## src/rtl/alu_pkg.sv

```systemverilog
// Shared definitions for the sequential ALU: default sizes, opcode map and
// the sequencing state encoding.
package alu_pkg;

   localparam int ALU_WIDTH = 8;
   localparam int ALU_OPW   = 4;

   localparam logic [3:0] OP_ADD = 4'd0;
   localparam logic [3:0] OP_ADC = 4'd1;
   localparam logic [3:0] OP_SUB = 4'd2;
   localparam logic [3:0] OP_SBC = 4'd3;
   localparam logic [3:0] OP_AND = 4'd4;
   localparam logic [3:0] OP_OR  = 4'd5;
   localparam logic [3:0] OP_XOR = 4'd6;
   localparam logic [3:0] OP_NOT = 4'd7;
   localparam logic [3:0] OP_SHL = 4'd8;
   localparam logic [3:0] OP_SHR = 4'd9;
   localparam logic [3:0] OP_ROL = 4'd10;
   localparam logic [3:0] OP_MUL = 4'd11;
   localparam logic [3:0] OP_CMP = 4'd12;

   typedef enum logic [1:0] {
      ST_IDLE  = 2'd0,
      ST_SHIFT = 2'd1,
      ST_MUL   = 2'd2,
      ST_FIN   = 2'd3
   } alu_state_e;

endpackage

```

## src/rtl/alu_unit_if.sv

```systemverilog
// Control-unit <-> ALU bundle: operation launch inputs and the registered
// result/flag outputs that feed the flags register.
interface alu_unit_if
   import alu_pkg::*;
#(
   parameter int WIDTH = ALU_WIDTH,
   parameter int OPW   = ALU_OPW
);

   logic             start;
   logic [OPW-1:0]   op;
   logic [WIDTH-1:0] a;
   logic [WIDTH-1:0] b;
   logic             carry_in;
   logic             busy;
   logic             done;
   logic [WIDTH-1:0] result;
   logic [WIDTH-1:0] result_hi;
   logic             zero_out;
   logic             carry_out;
   logic             overflow_out;
   logic             load_flags;

   modport master (
      output start, op, a, b, carry_in,
      input  busy, done, result, result_hi, zero_out, carry_out, overflow_out, load_flags
   );

   modport slave (
      input  start, op, a, b, carry_in,
      output busy, done, result, result_hi, zero_out, carry_out, overflow_out, load_flags
   );

endinterface

```

## src/rtl/alu_addsub.sv

```systemverilog
// Combinational adder/subtractor with carry-in; carry_o is the borrow when
// subtracting, ovf_o is signed two's-complement overflow.
module alu_addsub #(
   parameter int WIDTH = 8
) (
   input  logic [WIDTH-1:0] a_i,
   input  logic [WIDTH-1:0] b_i,
   input  logic             cin_i,
   input  logic             sub_i,
   output logic [WIDTH-1:0] sum_o,
   output logic             carry_o,
   output logic             ovf_o
);

   logic [WIDTH:0] ext_s;

   // Extended-width add or subtract; bit WIDTH is carry out or borrow.
   always_comb begin
      ext_s = {(WIDTH+1){1'b0}};
      ovf_o = 1'b0;
      if (sub_i) begin
         ext_s = {1'b0, a_i} - {1'b0, b_i} - {{WIDTH{1'b0}}, cin_i};
         ovf_o = (a_i[WIDTH-1] != b_i[WIDTH-1]) && (ext_s[WIDTH-1] != a_i[WIDTH-1]);
      end else begin
         ext_s = {1'b0, a_i} + {1'b0, b_i} + {{WIDTH{1'b0}}, cin_i};
         ovf_o = (a_i[WIDTH-1] == b_i[WIDTH-1]) && (ext_s[WIDTH-1] != a_i[WIDTH-1]);
      end
   end

   assign sum_o   = ext_s[WIDTH-1:0];
   assign carry_o = ext_s[WIDTH];

endmodule

```

## src/rtl/alu_unit.sv

```systemverilog
// Sequential ALU feeding the flags register: single-cycle arithmetic/logic,
// bit-serial shift/rotate and shift-add multiply, all with registered outputs.
module alu_unit
   import alu_pkg::*;
#(
   parameter int WIDTH = ALU_WIDTH,
   parameter int OPW   = ALU_OPW
) (
   input  logic       clk,
   input  logic       reset_n,
   alu_unit_if.slave  bus
);

   localparam int CW = $clog2(WIDTH + 1);

   alu_state_e       state_q;
   logic [3:0]       op_q;
   logic [WIDTH-1:0] work_q;
   logic [WIDTH-1:0] mplr_q;
   logic [WIDTH-1:0] acc_q;
   logic [CW-1:0]    cnt_q;
   logic             busy_q;
   logic             done_q;
   logic             load_flags_q;
   logic [WIDTH-1:0] result_q;
   logic [WIDTH-1:0] result_hi_q;
   logic             zero_q;
   logic             carry_q;
   logic             ovf_q;

   logic             as_sub_s;
   logic             as_cin_s;
   logic [WIDTH-1:0] as_sum_s;
   logic             as_carry_s;
   logic             as_ovf_s;
   logic [WIDTH-1:0] logic_res_s;
   logic [WIDTH-1:0] shift_val_s;
   logic             shift_out_s;
   logic [WIDTH:0]   mul_sum_s;
   logic [WIDTH-1:0] mul_acc_d;
   logic [WIDTH-1:0] mul_plr_d;

   alu_addsub #(.WIDTH(WIDTH)) u_addsub (
      .a_i     (bus.a),
      .b_i     (bus.b),
      .cin_i   (as_cin_s),
      .sub_i   (as_sub_s),
      .sum_o   (as_sum_s),
      .carry_o (as_carry_s),
      .ovf_o   (as_ovf_s)
   );

   // Adder mode: CMP shares the subtract path; only ADC/SBC consume carry_in.
   always_comb begin
      as_sub_s = 1'b0;
      as_cin_s = 1'b0;
      if ((bus.op == OP_SUB) || (bus.op == OP_SBC) || (bus.op == OP_CMP)) begin
         as_sub_s = 1'b1;
      end else begin
         as_sub_s = 1'b0;
      end
      if ((bus.op == OP_ADC) || (bus.op == OP_SBC)) begin
         as_cin_s = bus.carry_in;
      end else begin
         as_cin_s = 1'b0;
      end
   end

   // Bitwise operations on the launch operands.
   always_comb begin
      logic_res_s = {WIDTH{1'b0}};
      case (bus.op)
         OP_AND:  logic_res_s = bus.a & bus.b;
         OP_OR:   logic_res_s = bus.a | bus.b;
         OP_XOR:  logic_res_s = bus.a ^ bus.b;
         OP_NOT:  logic_res_s = ~bus.a;
         default: logic_res_s = {WIDTH{1'b0}};
      endcase
   end

   // One shift/rotate step of the working register and the bit leaving it.
   always_comb begin
      shift_val_s = work_q;
      shift_out_s = 1'b0;
      case (op_q)
         OP_SHL: begin
            shift_val_s = {work_q[WIDTH-2:0], 1'b0};
            shift_out_s = work_q[WIDTH-1];
         end
         OP_SHR: begin
            shift_val_s = {1'b0, work_q[WIDTH-1:1]};
            shift_out_s = work_q[0];
         end
         OP_ROL: begin
            shift_val_s = {work_q[WIDTH-2:0], work_q[WIDTH-1]};
            shift_out_s = work_q[WIDTH-1];
         end
         default: begin
            shift_val_s = work_q;
            shift_out_s = 1'b0;
         end
      endcase
   end

   // Shift-add step: product high half in acc_q, low half migrates into mplr_q.
   always_comb begin
      mul_sum_s = {1'b0, acc_q};
      if (mplr_q[0]) begin
         mul_sum_s = {1'b0, acc_q} + {1'b0, work_q};
      end else begin
         mul_sum_s = {1'b0, acc_q};
      end
      mul_acc_d = mul_sum_s[WIDTH:1];
      mul_plr_d = {mul_sum_s[0], mplr_q[WIDTH-1:1]};
   end

   // Sequencer with registered result, flags and handshake outputs.
   always_ff @(posedge clk or negedge reset_n) begin
      if (!reset_n) begin
         state_q      <= ST_IDLE;
         op_q         <= 4'd0;
         work_q       <= {WIDTH{1'b0}};
         mplr_q       <= {WIDTH{1'b0}};
         acc_q        <= {WIDTH{1'b0}};
         cnt_q        <= {CW{1'b0}};
         busy_q       <= 1'b0;
         done_q       <= 1'b0;
         load_flags_q <= 1'b0;
         result_q     <= {WIDTH{1'b0}};
         result_hi_q  <= {WIDTH{1'b0}};
         zero_q       <= 1'b0;
         carry_q      <= 1'b0;
         ovf_q        <= 1'b0;
      end else begin
         done_q       <= 1'b0;
         load_flags_q <= 1'b0;
         case (state_q)
            ST_IDLE, ST_FIN: begin
               state_q <= ST_IDLE;
               busy_q  <= 1'b0;
               if (bus.start) begin
                  op_q <= bus.op;
                  case (bus.op)
                     OP_ADD, OP_ADC, OP_SUB, OP_SBC: begin
                        result_q     <= as_sum_s;
                        result_hi_q  <= {WIDTH{1'b0}};
                        zero_q       <= (as_sum_s == {WIDTH{1'b0}});
                        carry_q      <= as_carry_s;
                        ovf_q        <= as_ovf_s;
                        done_q       <= 1'b1;
                        load_flags_q <= 1'b1;
                     end
                     OP_CMP: begin
                        zero_q       <= (as_sum_s == {WIDTH{1'b0}});
                        carry_q      <= as_carry_s;
                        ovf_q        <= as_ovf_s;
                        done_q       <= 1'b1;
                        load_flags_q <= 1'b1;
                     end
                     OP_AND, OP_OR, OP_XOR, OP_NOT: begin
                        result_q     <= logic_res_s;
                        result_hi_q  <= {WIDTH{1'b0}};
                        zero_q       <= (logic_res_s == {WIDTH{1'b0}});
                        carry_q      <= 1'b0;
                        ovf_q        <= 1'b0;
                        done_q       <= 1'b1;
                        load_flags_q <= 1'b1;
                     end
                     OP_SHL, OP_SHR, OP_ROL: begin
                        if (bus.b[2:0] == 3'd0) begin
                           result_q     <= bus.a;
                           result_hi_q  <= {WIDTH{1'b0}};
                           zero_q       <= (bus.a == {WIDTH{1'b0}});
                           carry_q      <= 1'b0;
                           ovf_q        <= 1'b0;
                           done_q       <= 1'b1;
                           load_flags_q <= 1'b1;
                        end else begin
                           state_q <= ST_SHIFT;
                           busy_q  <= 1'b1;
                           work_q  <= bus.a;
                           cnt_q   <= CW'(bus.b[2:0]);
                        end
                     end
                     OP_MUL: begin
                        state_q <= ST_MUL;
                        busy_q  <= 1'b1;
                        work_q  <= bus.a;
                        mplr_q  <= bus.b;
                        acc_q   <= {WIDTH{1'b0}};
                        cnt_q   <= CW'(WIDTH);
                     end
                     default: begin
                        // Reserved opcode: acknowledge without touching flags.
                        done_q <= 1'b1;
                     end
                  endcase
               end else begin
                  op_q <= op_q;
               end
            end
            ST_SHIFT: begin
               work_q <= shift_val_s;
               cnt_q  <= cnt_q - CW'(1);
               if (cnt_q == CW'(1)) begin
                  state_q      <= ST_FIN;
                  busy_q       <= 1'b0;
                  result_q     <= shift_val_s;
                  result_hi_q  <= {WIDTH{1'b0}};
                  zero_q       <= (shift_val_s == {WIDTH{1'b0}});
                  carry_q      <= shift_out_s;
                  ovf_q        <= 1'b0;
                  done_q       <= 1'b1;
                  load_flags_q <= 1'b1;
               end else begin
                  state_q <= ST_SHIFT;
               end
            end
            ST_MUL: begin
               acc_q  <= mul_acc_d;
               mplr_q <= mul_plr_d;
               cnt_q  <= cnt_q - CW'(1);
               if (cnt_q == CW'(1)) begin
                  state_q      <= ST_FIN;
                  busy_q       <= 1'b0;
                  result_q     <= mul_plr_d;
                  result_hi_q  <= mul_acc_d;
                  zero_q       <= ({mul_acc_d, mul_plr_d} == {(2*WIDTH){1'b0}});
                  carry_q      <= (mul_acc_d != {WIDTH{1'b0}});
                  ovf_q        <= (mul_acc_d != {WIDTH{1'b0}});
                  done_q       <= 1'b1;
                  load_flags_q <= 1'b1;
               end else begin
                  state_q <= ST_MUL;
               end
            end
            default: begin
               state_q <= ST_IDLE;
               busy_q  <= 1'b0;
            end
         endcase
      end
   end

   assign bus.busy         = busy_q;
   assign bus.done         = done_q;
   assign bus.load_flags   = load_flags_q;
   assign bus.result       = result_q;
   assign bus.result_hi    = result_hi_q;
   assign bus.zero_out     = zero_q;
   assign bus.carry_out    = carry_q;
   assign bus.overflow_out = ovf_q;

endmodule

```

## src/flat_wrapper.sv

```systemverilog
// flat-port wrapper written by rule: the top's interface ports become plain ports
module alu_unit_flat import alu_pkg::*;
#(
   parameter int WIDTH = ALU_WIDTH,
   parameter int OPW   = ALU_OPW
)
  (clk, reset_n, bus_start, bus_op, bus_a, bus_b, bus_carry_in, bus_busy, bus_done, bus_result, bus_result_hi, bus_zero_out, bus_carry_out, bus_overflow_out, bus_load_flags);
  alu_unit_if #(.WIDTH(WIDTH), .OPW(OPW)) bus_i ();
  input  logic clk;
  input  logic reset_n;
  input wire logic [$bits(bus_i.start)-1:0] bus_start;
  input wire logic [$bits(bus_i.op)-1:0] bus_op;
  input wire logic [$bits(bus_i.a)-1:0] bus_a;
  input wire logic [$bits(bus_i.b)-1:0] bus_b;
  input wire logic [$bits(bus_i.carry_in)-1:0] bus_carry_in;
  output wire logic [$bits(bus_i.busy)-1:0] bus_busy;
  output wire logic [$bits(bus_i.done)-1:0] bus_done;
  output wire logic [$bits(bus_i.result)-1:0] bus_result;
  output wire logic [$bits(bus_i.result_hi)-1:0] bus_result_hi;
  output wire logic [$bits(bus_i.zero_out)-1:0] bus_zero_out;
  output wire logic [$bits(bus_i.carry_out)-1:0] bus_carry_out;
  output wire logic [$bits(bus_i.overflow_out)-1:0] bus_overflow_out;
  output wire logic [$bits(bus_i.load_flags)-1:0] bus_load_flags;
  assign bus_i.start = bus_start;
  assign bus_i.op = bus_op;
  assign bus_i.a = bus_a;
  assign bus_i.b = bus_b;
  assign bus_i.carry_in = bus_carry_in;
  assign bus_busy = bus_i.busy;
  assign bus_done = bus_i.done;
  assign bus_result = bus_i.result;
  assign bus_result_hi = bus_i.result_hi;
  assign bus_zero_out = bus_i.zero_out;
  assign bus_carry_out = bus_i.carry_out;
  assign bus_overflow_out = bus_i.overflow_out;
  assign bus_load_flags = bus_i.load_flags;
  alu_unit #(.WIDTH(WIDTH), .OPW(OPW)) u_core (.clk(clk), .reset_n(reset_n), .bus(bus_i));
endmodule
```

## config.mk

```make
export PLATFORM = asap7
export DESIGN_NAME = alu_unit_flat
export DESIGN_NICKNAME = d
export VERILOG_FILES = /design/src/rtl/alu_pkg.sv /design/src/rtl/alu_unit_if.sv /design/src/rtl/alu_addsub.sv /design/src/rtl/alu_unit.sv /design/src/flat_wrapper.sv
export SDC_FILE = /design/constraint.sdc
export NUM_CORES = 1
export LEC_CHECK = 0
export BUFFER_PORTS_ARGS = -buffer_cell BUFx4_ASAP7_75t_R
export CAP_MARGIN = 20
export CORE_UTILIZATION = 55
export CORNER = BC
export CTS_CLUSTER_DIAMETER = 20
export DETAILED_ROUTE_END_ITERATION = 8
export PLACE_DENSITY = 0.76
export SYNTH_ARGS = -nofsm -noshare
export SYNTH_HDL_FRONTEND = slang
export SYNTH_SLANG_ARGS = --single-unit
```

## constraint.sdc

```tcl
# times in ps, capacitances in fF
create_clock -name clk -period 480 [get_ports clk]
set_input_delay 24 -clock clk [delete_from_list [all_inputs] [get_ports clk]]
set_output_delay 24 -clock clk [all_outputs]
set_load 0.5 [all_outputs]
```

==> results of run 1 <==
[cells in the final DEF, fill, tap and decap left out, drive strengths merged, types with 14 or more instances in the layout]
cell type,netlist,final
AOI21,22,22
OAI21,14,14
DFFASRHQN,56,56
BUF,47,54
OA21,23,23
INV,77,78
AND3,15,15
AND2,26,26
TIEHI,1,56
NOR2,39,39
NAND2,26,26
OR3,20,20
AO21,56,56
OA211,30,30
[power by group through the flow]
stage | logic (mW) | clock network (mW) | registers (mW)
final | 0.904 | 0.114 | 0.409
after global routing | 0.941 | 0.120 | 0.415
after floorplan | 0.802 | 0 | 0.385
after detailed placement | 0.900 | 0 | 0.414
after CTS | 0.901 | 0.115 | 0.408
after global placement | 0.890 | 0 | 0.412
[cells by family after synthesis]
logic type | after synthesis | share of synthesized area
AOI/OAI and AO/OA | 192 | 0.310
xor gates and xnor gates | 19 | 0.0414
adders and majority gates | 24 | 0.0534
buffers and inverters | 124 | 0.0964
DFF | 56 | 0.287
other | 1 | 0.000591
and+or+nand+nor | 168 | 0.212
[synth_stat cells (5+ instances only)]
| cell | n |
|---|---|
| FAx1 | 11 |
| OR2x2 | 9 |
| DFFASRHQNx1 | 56 |
| AO21x1 | 56 |
| OA21x2 | 23 |
| NOR2x1 | 39 |
| AND4x1 | 8 |
| XOR2x2 | 8 |
| OAI22x1 | 6 |
| INVx1 | 76 |
| AOI21x1 | 22 |
| AND3x1 | 15 |
| OAI21x1 | 14 |
| NAND2x1 | 26 |
| OA211x2 | 30 |
| OR4x1 | 7 |
| AND5x1 | 9 |
| OR3x1 | 19 |
| BUFx3 | 6 |
| OA222x2 | 6 |
| AO221x1 | 5 |
| MAJx2 | 13 |
| AND2x2 | 25 |
| BUFx2 | 37 |
| XNOR2x2 | 10 |
[metrics by stage]
step,power (mW),hold WS [ps]
floorplan,1.19,7.10
detailed placement,1.31,38.2
finish,1.43,-3.99
global route,1.48,0.515
global placement,1.30,38.0
CTS,1.42,0.909
[worst reg2reg max path, stage delays in order (launching register included)]
cell and delay [ps]:
DFFASRHQNx1 63, NOR2x1 21, FAx1 25, MAJx2 23
MAJx2 17, INVx1 9, FAx1 17, INVx1 13
FAx1 23, INVx1 16, FAx1 46, AND4x1 27
AO21x1 14, AND5x1 34, AO22x1 22, OA22x2 17
OA21x2 15
[layout make-up]
cell class / instances / area (um^2) / area share
sequential: 56 / 21.2 / 0.262
clock buffer: 7 / 0.977 / 0.0121
tap: 84 / 2.45 / 0.0303
tie: 56 / 2.45 / 0.0303
clock inverter: 1 / 0.102 / 0.00126
inverter: 77 / 3.38 / 0.0418
multi-input combinational: 403 / 45.5 / 0.563
timing repair buffer: 47 / 4.74 / 0.0586
[layer usage]
| layer | routed length, um | share of wire | vias to the layer above | track usage |
|---|---|---|---|---|
| M7 | 0 | 0 | - | 0 |
| M6 | 0 | 0 | 0 | 0 |
| M5 | 30 | 0.019 | 0 | 0.0223 |
| M4 | 192 | 0.12 | 33 | 0.0268 |
| M3 | 829 | 0.51 | 421 | 0.227 |
| M2 | 566 | 0.35 | 3166 | 0.259 |
| M1 | - | - | 2087 | - |
[registers in the layout, indices dropped and copies added, names as in the netlist, 2 cells and up]
register,count
u_core.op_q,4
u_core.acc_q,8
u_core.work_q,8
u_core.state_q,2
u_core.bus.result_hi,8
u_core.bus.result,8
u_core.mplr_q,8
u_core.cnt_q,4
[timing repair]
item                                    4_1_cts  5_1_grt
endpoints found under the setup margin        0        0
endpoints found under the hold margin        57        0
hold buffers                                  2        0
[worst paths after layout]
path / start / end / slack (ps) / depth (start not counted)
max: u_core.work_q[0] / u_core.bus.zero_out / 64 / 16
min: reset_n / u_core.bus.result_hi[5] / -4 / 2
max reg2reg: u_core.work_q[0] / u_core.bus.zero_out / 64 / 16
min reg2reg: u_core.bus.result_hi[2] / u_core.bus.result_hi[2] / 38 / 1
max in group asynchronous: reset_n / u_core.work_q[3] / 440 / 2
min in group clk: bus_b[0] / u_core.cnt_q[0] / 3 / 2
==> flow_metrics.tcl, run 1 <==
set metrics [dict create \
    ioPinCount 46 \
    place.detailed.hpwl_mm 1.26 \
    power_share_of_the_combinational_group 0.634 \
    power_density_cells_mw_per_mm2 17600 \
    tritoncts "built" \
    route.vias.total 5707 \
    worst_skew_pair.late_latency_ps 46 \
    crit_top_cell "FAx1" \
    total_switching_power_mw 0.622 \
    first_global_vias 5002 \
    synth-seq-cells 56 \
    die_h_um 13.6 \
    whs_ps -3.99 \
    timing.critical_path.arrival_ps 450 \
    postRouteAntennaNets 0 \
    die-area_um2 185 \
    final_routed_wirelength_mm 1.62 \
    final_min_period_over_clock_period 0.867 \
    final-instance-count-excl-fill 731 \
    synth.cell_area_um2 74.0 \
    first_pass_grt_wire_length_mm 2.55 \
    n_fill_cell 709 \
    slowest_cell_on_crit_path "DFFASRHQNx1" \
    worst_path_largest_cell_delay_ps 63 \
    synthTopCellsByArea "DFFASRHQNx1 29%, AO21x1 6.6%, OA211x2 4.7%, NOR2x1 4.6%, INVx1 4.5%" \
    gp_congestion 0.601 \
    final_core_utilization 0.617 \
    timing.slew.headroom 0.536 \
    port_buffers 45 \
    worstPathCellList "NOR2x1, FAx1, MAJx2, MAJx2, INVx1, FAx1, INVx1, FAx1, INVx1, FAx1, AND4x1, AO21x1, AND5x1, AO22x1, OA22x2, OA21x2" \
    vias_per_cell 7.81 \
    core_area_um2 131 \
    power.share.switching 0.436 \
    row_count 42 \
    fin_nets 681 \
    async_flop_share 1.00 \
    ys_types 46 \
    crit_fanout 6 \
    drv.max_cap_violation_count 0 \
    remaining_drc_errors 0 \
    maxSlewViolCount 0 \
    yosysTopAreaCell "DFFASRHQNx1" \
    post-route-min-period_ps 416 \
    crit_path_start_kind "flop" \
    clock_sinks 56 \
    tightest_slew_ps 149 \
    num_antenna_cells 0 \
    post_cts.repair.setup_buffers 0 \
    drive_above_1_share 0.306 \
    wl_per_cell_um 2.21 \
    synth-seq-area-share 0.287 \
    maximum_number_of_pins_on_one_net_before_global_route_repair 57 \
    setup_ws_ps 63.9 \
    tritoncts.num_buffers 5 \
    synthFlopType "DFFASRHQNx1" \
    h_tree_depth_reported_by_cts 2 \
    timing_limited_maximum_frequency_mhz 2400 \
    run_status "complete, but fails checks" \
    grt_setup_unrepaired "no" \
    dpl_cell_area_um2 79.7 \
    critical_path.top_delay_family "adder cells" \
    area_delta_synth_final_pct 9.36 \
    cp_num_buf_inv 3 \
    cts_buffer_depth 2 \
    power.share.sequential 0.286 \
    peakVddDrop_v 0.00658 \
    clk_transition_reported_paths_ps 24 \
    finished_layout_cell_area_um2 80.9 \
    finalSetupViolCount 0 \
    cellInternalPower_mw 0.805 \
    chipWidth_um 13.6 \
    post_synthesis_cell_count 584 \
    finClkSkew_ps 3.13 \
    end_kind "flop" \
    report.final.hold_viol_count 6 \
    syn-mean-instance-area_um2 0.127 \
    share_clk_of_total_power 0.080 \
    post_cts.resized_instances 0 \
    overflow 0 \
    dpl_worst_slack_ps 71.1 \
    ys_warn_count 1 \
    global_route.usage.total 0.110 \
    initialDrtViolationCount 98 \
    violations "negative hold slack" \
    floorplan.initialDensity 0.564 \
    yosysTopAreaCellShare 0.287 \
    setup.worst_path.class "reg -> reg" \
    cts_root_buf "BUFx4" \
    timing.setup.tns_ps 0 \
    crit_required_ps 514 \
    drt-pass1-iter-count 4 \
    dpl.cell_count 721 \
    leakage_nw 43.3 \
    min_path_type "in -> async" \
]
(Power assumes the default switching activity.)
==> run 2: changes to the inputs <==
--- a/config.mk
+++ b/config.mk
@@ -14,4 +14,6 @@
 export PLACE_DENSITY = 0.76
 export SYNTH_ARGS = -nofsm -noshare
 export SYNTH_HDL_FRONTEND = slang
+export SYNTH_HIERARCHICAL = 1
+export SYNTH_MINIMUM_KEEP_SIZE = 0
 export SYNTH_SLANG_ARGS = --single-unit
==> flow_metrics.tcl, run 2 <==
set metrics [dict create \
    run_status "complete, no violations" \
    async_flop_share 1.00 \
    setup.worst_path.class "in -> reg" \
    syn-mean-instance-area_um2 0.127 \
    fin_nets 705 \
    finClkSkew_ps 3.34 \
    h_tree_depth_reported_by_cts 2 \
    row_count 43 \
    final_cell_mix "67 x INVx1, 59 x AO21x1, 56 x DFFASRHQNx1, 56 x TIEHIx1, 50 x BUFx4" \
    timing.setup.tns_ps 0 \
    report.final.hold_viol_count 0 \
    wl_per_cell_um 2.23 \
    core_area_um2 137 \
    worst_path_largest_cell_delay_ps 37 \
    worstPathCellList "BUFx4, NOR2x1, AND3x1, FAx1, FAx1, NOR2x1, AO21x1, AO21x1, OA211x2, OR4x2, AND3x1, AOI21x1, OR4x1, OR5x1, OAI21x1, OA21x2, OR3x1, OA22x2" \
    setup_ws_ps 132 \
    final_min_period_over_clock_period 0.725 \
    crit_fanout 8 \
    mostFrequentLayoutCell "INVx1" \
    crit_required_ps 523 \
    power.share.sequential 0.298 \
    cts_buffer_depth 2 \
    remaining_drc_errors 0 \
    tritoncts.num_buffers 5 \
    first_pass_grt_wire_length_mm 2.70 \
    slowest_cell_on_crit_path "OR4x2" \
    post-route-min-period_ps 348 \
    cp_num_buf_inv 1 \
    vias_per_cell 7.92 \
    power_density_cells_mw_per_mm2 16500 \
    critical_path.top_delay_family "simple AND/OR/NAND/NOR gates" \
    dpl.cell_count 752 \
    power.share.switching 0.459 \
    synth-seq-area-share 0.277 \
    clk_transition_reported_paths_ps 23 \
    ioPinCount 46 \
    overflow 0 \
    ys_warn_count 34 \
    num_antenna_cells 0 \
    global_route.usage.total 0.109 \
    grt_setup_unrepaired "no" \
    gp_congestion 0.629 \
    place.detailed.hpwl_mm 1.30 \
    drive_above_1_share 0.305 \
    whs_ps 5.45 \
    timing.critical_path.arrival_ps 391 \
    port_buffers 45 \
    power_share_of_the_combinational_group 0.634 \
    initialDrtViolationCount 176 \
    chipWidth_um 13.8 \
    finalSetupViolCount 0 \
    peakVddDrop_v 0.00630 \
    synthFlopType "DFFASRHQNx1" \
    end_kind "flop" \
    yosysTopAreaCellShare 0.277 \
    synthMostInstantiatedCell "INVx1" \
    floorplan.initialDensity 0.561 \
    maximum_number_of_pins_on_one_net_before_global_route_repair 57 \
    ys_types 47 \
    crit_path_start_kind "primary input" \
    drv.max_cap_violation_count 0 \
    worst_skew_pair.late_latency_ps 47 \
    timing.slew.headroom 0.525 \
    tritoncts "built" \
    final-instance-count-excl-fill 762 \
    leakage_nw 45.6 \
    synth.top_cells.by_count "67 x INVx1, 59 x AO21x1, 56 x DFFASRHQNx1" \
    route.vias.total 6038 \
    die-area_um2 191 \
    timing_limited_maximum_frequency_mhz 2870 \
    drt-pass1-iter-count 4 \
    area_delta_synth_final_pct 9.26 \
    total_switching_power_mw 0.636 \
    dpl_worst_slack_ps 87.3 \
    min_path_type "in -> reg" \
    synthTopCellsByArea "DFFASRHQNx1 28%, AO21x1 6.7%, NOR2x1 5.0%, OA211x2 4.4%, AOI21x1 4.1%" \
    cellInternalPower_mw 0.750 \
    maxSlewViolCount 0 \
    yosysTopAreaCell "DFFASRHQNx1" \
    post_synthesis_cell_count 605 \
    tightest_slew_ps 152 \
    postRouteAntennaNets 0 \
    synth.cell_area_um2 76.7 \
    final_routed_wirelength_mm 1.70 \
    cts_root_buf "BUFx4" \
    share_clk_of_total_power 0.068 \
    die_h_um 13.8 \
    first_global_vias 5498 \
    synth-seq-cells 56 \
    clock_sinks 56 \
    fin_total_pwr_mw 1.39 \
]
==> run 2: worst min-delay path: stages <==
cell    delay [ps]
BUFx4           18
AND3x1          12
AO21x1          13
==> run 2: power by group through the flow <==
stage          logic (mW)  registers (mW)  clock network [mW]
2_1_floorplan       0.814           0.362                   0
3_3_place_gp        0.864           0.415                   0
3_5_place_dp        0.874           0.417                   0
4_1_cts             0.876           0.411              0.0948
5_1_grt             0.915           0.420              0.0998
6_report            0.880           0.413              0.0941
==> run 2: layout make-up <==
class / count / area, um^2
Tap cell: 86 / 2.51
Clock inverter: 3 / 0.510
Timing Repair Buffer: 49 / 4.91
Multi-Input combinational cell: 440 / 48.7
Inverter: 67 / 2.93
Sequential cell: 56 / 21.2
Fill cell: 785 / 52.9
Clock buffer: 5 / 0.510
Tie cell: 56 / 2.45
==> run 2: per-layer routing <==
metal  global-route usage  wire length [um]  vias up  share of wire
M2                  0.236               575     3346           0.34
M3                  0.239               913      436           0.54
M5                 0.0230                33        0          0.019
M6                      0                 0        0              0
M7                      0                 0        -              0
M1                      -                 -     2219              -
M4                 0.0270               176       37           0.10
==> run 2: cells by family after synthesis <==
kind of cell               count (synthesis)  synth area share
DFF                                       56             0.277
xor gates and xnor gates                  25            0.0529
other                                      1          0.000570
and+or+nand+nor                          185             0.228
AOI/OAI and AO/OA                        204             0.305
buffers and inverters                    108            0.0871
adders and majority gates                 26            0.0502
==> run 2: what timing repair did <==
| action | in CTS | in global routing |
|---|---|---|
| hold buffers | 1 | 1 |
| endpoints found under the hold margin | 39 | 1 |
| setup buffers | 0 | 0 |
| resized for setup | 0 | 0 |
==> run 2: per-stage QoR <==
step | utilization | cell area, um^2
5_1_grt | 0.613 | 83.8
6_report | 0.613 | 83.8
3_3_place_gp | 0.604 | 82.6
4_1_cts | 0.612 | 83.7
2_1_floorplan | - | 79.1
3_5_place_dp | 0.604 | 82.6
==> run 2: worst paths after layout <==
kind | start | depth (start not counted) | end | slack, ps
worst max-delay path | bus_op[2] | 18 | u_core/bus.zero_out | 132
worst min-delay path | bus_op[3] | 3 | u_core/op_q[3] | 5
worst max register to register | u_core/state_q[0] | 9 | u_core/bus.zero_out | 144
worst min register to register | u_core/bus.result_hi[2] | 1 | u_core/bus.result_hi[2] | 39
max in group asynchronous | reset_n | 3 | u_core/op_q[2] | 435
min in group asynchronous | reset_n | 3 | u_core/bus.result_hi[6] | 9
==> run 3: changes to the inputs <==
--- a/config.mk
+++ b/config.mk
@@ -11,7 +11,7 @@
 export CORNER = BC
 export CTS_CLUSTER_DIAMETER = 20
 export DETAILED_ROUTE_END_ITERATION = 8
-export PLACE_DENSITY = 0.76
+export PLACE_DENSITY = 0.79
 export SYNTH_ARGS = -nofsm -noshare
 export SYNTH_HDL_FRONTEND = slang
 export SYNTH_HIERARCHICAL = 1
==> constraint.sdc (replaced) <==
# times in ps, capacitances in fF
create_clock -name clk -period 315 [get_ports clk]
set_input_delay 15.75 -clock clk [delete_from_list [all_inputs] [get_ports clk]]
set_output_delay 15.75 -clock clk [all_outputs]
set_load 0.5 [all_outputs]
==> flow_metrics.tcl, run 3 (synthesis results as in run 2) <==
set metrics [dict create \
    whs_ps 0.517 \
    worst_path_largest_cell_delay_ps 35 \
    grt_setup_unrepaired "no" \
    setup.worst_path.class "in -> reg" \
    h_tree_depth_reported_by_cts 2 \
    die-area_um2 191 \
    fin_nets 739 \
    final-instance-count-excl-fill 796 \
    drive_above_1_share 0.341 \
    global_route.usage.total 0.107 \
    crit_path_start_kind "primary input" \
    timing.slew.headroom 0.741 \
    cts_buffer_depth 2 \
    post-route-min-period_ps 309 \
    port_buffers 45 \
    remaining_drc_errors 0 \
    worst_skew_pair.late_latency_ps 46 \
    finalSetupViolCount 0 \
    postRouteAntennaNets 0 \
    fin_total_pwr_mw 2.15 \
    maximum_number_of_pins_on_one_net_before_global_route_repair 36 \
    initialDrtViolationCount 135 \
    overflow 0 \
    finClkSkew_ps 3.15 \
    drv.max_cap_violation_count 0 \
    row_count 43 \
    peakVddDrop_v 0.00867 \
    critical_path.top_delay_family "compound AO/OA/AOI/OAI gates" \
    core_area_um2 137 \
    crit_fanout 3 \
    dpl_cell_area_um2 85.6 \
    area_delta_synth_final_pct 13.2 \
    report.final.hold_viol_count 0 \
    first_global_vias 5577 \
    vias_per_cell 7.80 \
    worstPathCellList "BUFx4, NOR2x2, AND3x4, FAx1, FAx1, NOR2x1, OA21x2, MAJx2, MAJx2, MAJx2, AO21x1, XNOR2x2, AO21x1, OAI21x1, AO21x1, OA211x2, OA21x2, AOI21x1" \
    min_path_type "in -> async" \
    crit_required_ps 347 \
    slowest_cell_on_crit_path "FAx1" \
    tritoncts.num_buffers 5 \
    tightest_slew_ps 82.9 \
    wl_per_cell_um 2.09 \
    final_routed_wirelength_mm 1.66 \
    clk_transition_reported_paths_ps 22 \
    end_kind "flop" \
    ioPinCount 46 \
    final_cell_mix "67 x INVx1, 59 x AO21x1, 56 x DFFASRHQNx1, 56 x TIEHIx1, 50 x BUFx4" \
    dpl.cell_count 784 \
    timing.setup.tns_ps 0 \
    post_cts.repair.setup_buffers 0 \
    drt-pass1-iter-count 4 \
    floorplan.initialDensity 0.561 \
    dpl_worst_slack_ps -50.0 \
    num_antenna_cells 0 \
    finished_layout_cell_area_um2 86.8 \
    final_core_utilization 0.635 \
    route.vias.total 6211 \
    cp_num_buf_inv 1 \
    place.detailed.hpwl_mm 1.33 \
    cts_root_buf "BUFx4" \
    clock_sinks 56 \
    leakage_nw 48.3 \
    timing.critical_path.arrival_ps 342 \
    tritoncts "built" \
    run_status "complete, no violations" \
    gp_congestion 0.576 \
    mostFrequentLayoutCell "INVx1" \
    maxSlewViolCount 0 \
    power_density_cells_mw_per_mm2 24800 \
    final_min_period_over_clock_period 0.982 \
    die_h_um 13.8 \
    first_pass_grt_wire_length_mm 2.70 \
    timing_limited_maximum_frequency_mhz 3230 \
    chipWidth_um 13.8 \
    setup_ws_ps 5.59 \
]
-- run 3: final cells by class --
type / instances / area, um^2
repair buffers: 83 / 7.92
flip-flops and latches: 56 / 21.2
inverters: 67 / 2.93
clock buffers: 6 / 0.685
tie cells: 56 / 2.45
fillers: 741 / 49.9
well taps: 86 / 2.51
multi-input cells: 440 / 48.9
clock inverters: 2 / 0.175
-- run 3: what timing repair did --
item / in CTS / in global routing
setup endpoints to repair: 1 / 2
cloned: 0 / 0
gates resized for setup: 0 / 0
pin swaps: 1 / 5
endpoints found under the hold margin: 56 / 2
hold buffers: 3 / 1
-- run 3: layer usage --
metal  global-route usage  vias to the layer above  wire (um)  part of all wire
M6                      0                        0          0                 0
M1                      -                     2287          -                 -
M2                  0.238                     3411        560              0.34
M4                 0.0227                       50        169              0.10
M7                      0                        -          0                 0
M3                  0.233                      463        885              0.53
M5                 0.0243                        0         44             0.027
-- run 3: report_power, final --
part           leakage, nW  switching [mW]  internal (mW)
Sequential            6.42           0.156          0.443
Combinational         41.2           0.723          0.682
Clock                0.663          0.0892         0.0569
Total                 48.3           0.968           1.18
-- run 3: final timing paths --
kind                                          from                 endpoint  slack (ps)  depth (start not counted)
setup / recovery                         bus_op[2]     u_core/bus.result[6]           6                         18
hold / removal                             reset_n  u_core/bus.result_hi[0]         0.5                          3
setup reg to reg                   u_core/acc_q[0]      u_core/bus.zero_out          38                         10
hold reg to reg            u_core/bus.result_hi[1]  u_core/bus.result_hi[1]          39                          1
max in group asynchronous                  reset_n     u_core/bus.result[2]         255                          4
min in group clk                          bus_a[7]         u_core/work_q[7]          11                          4
-- run 3: worst register-to-register path: cells and delay by family (launching register included) --
family | cells | stage delay (ps)
AND/OR/NAND/NOR | 3 | 53
XOR/XNOR | 1 | 26
adder cells (fa/ha/maj) | 1 | 31
flip-flops | 1 | 48
AO/OA/AOI/OAI | 5 | 107
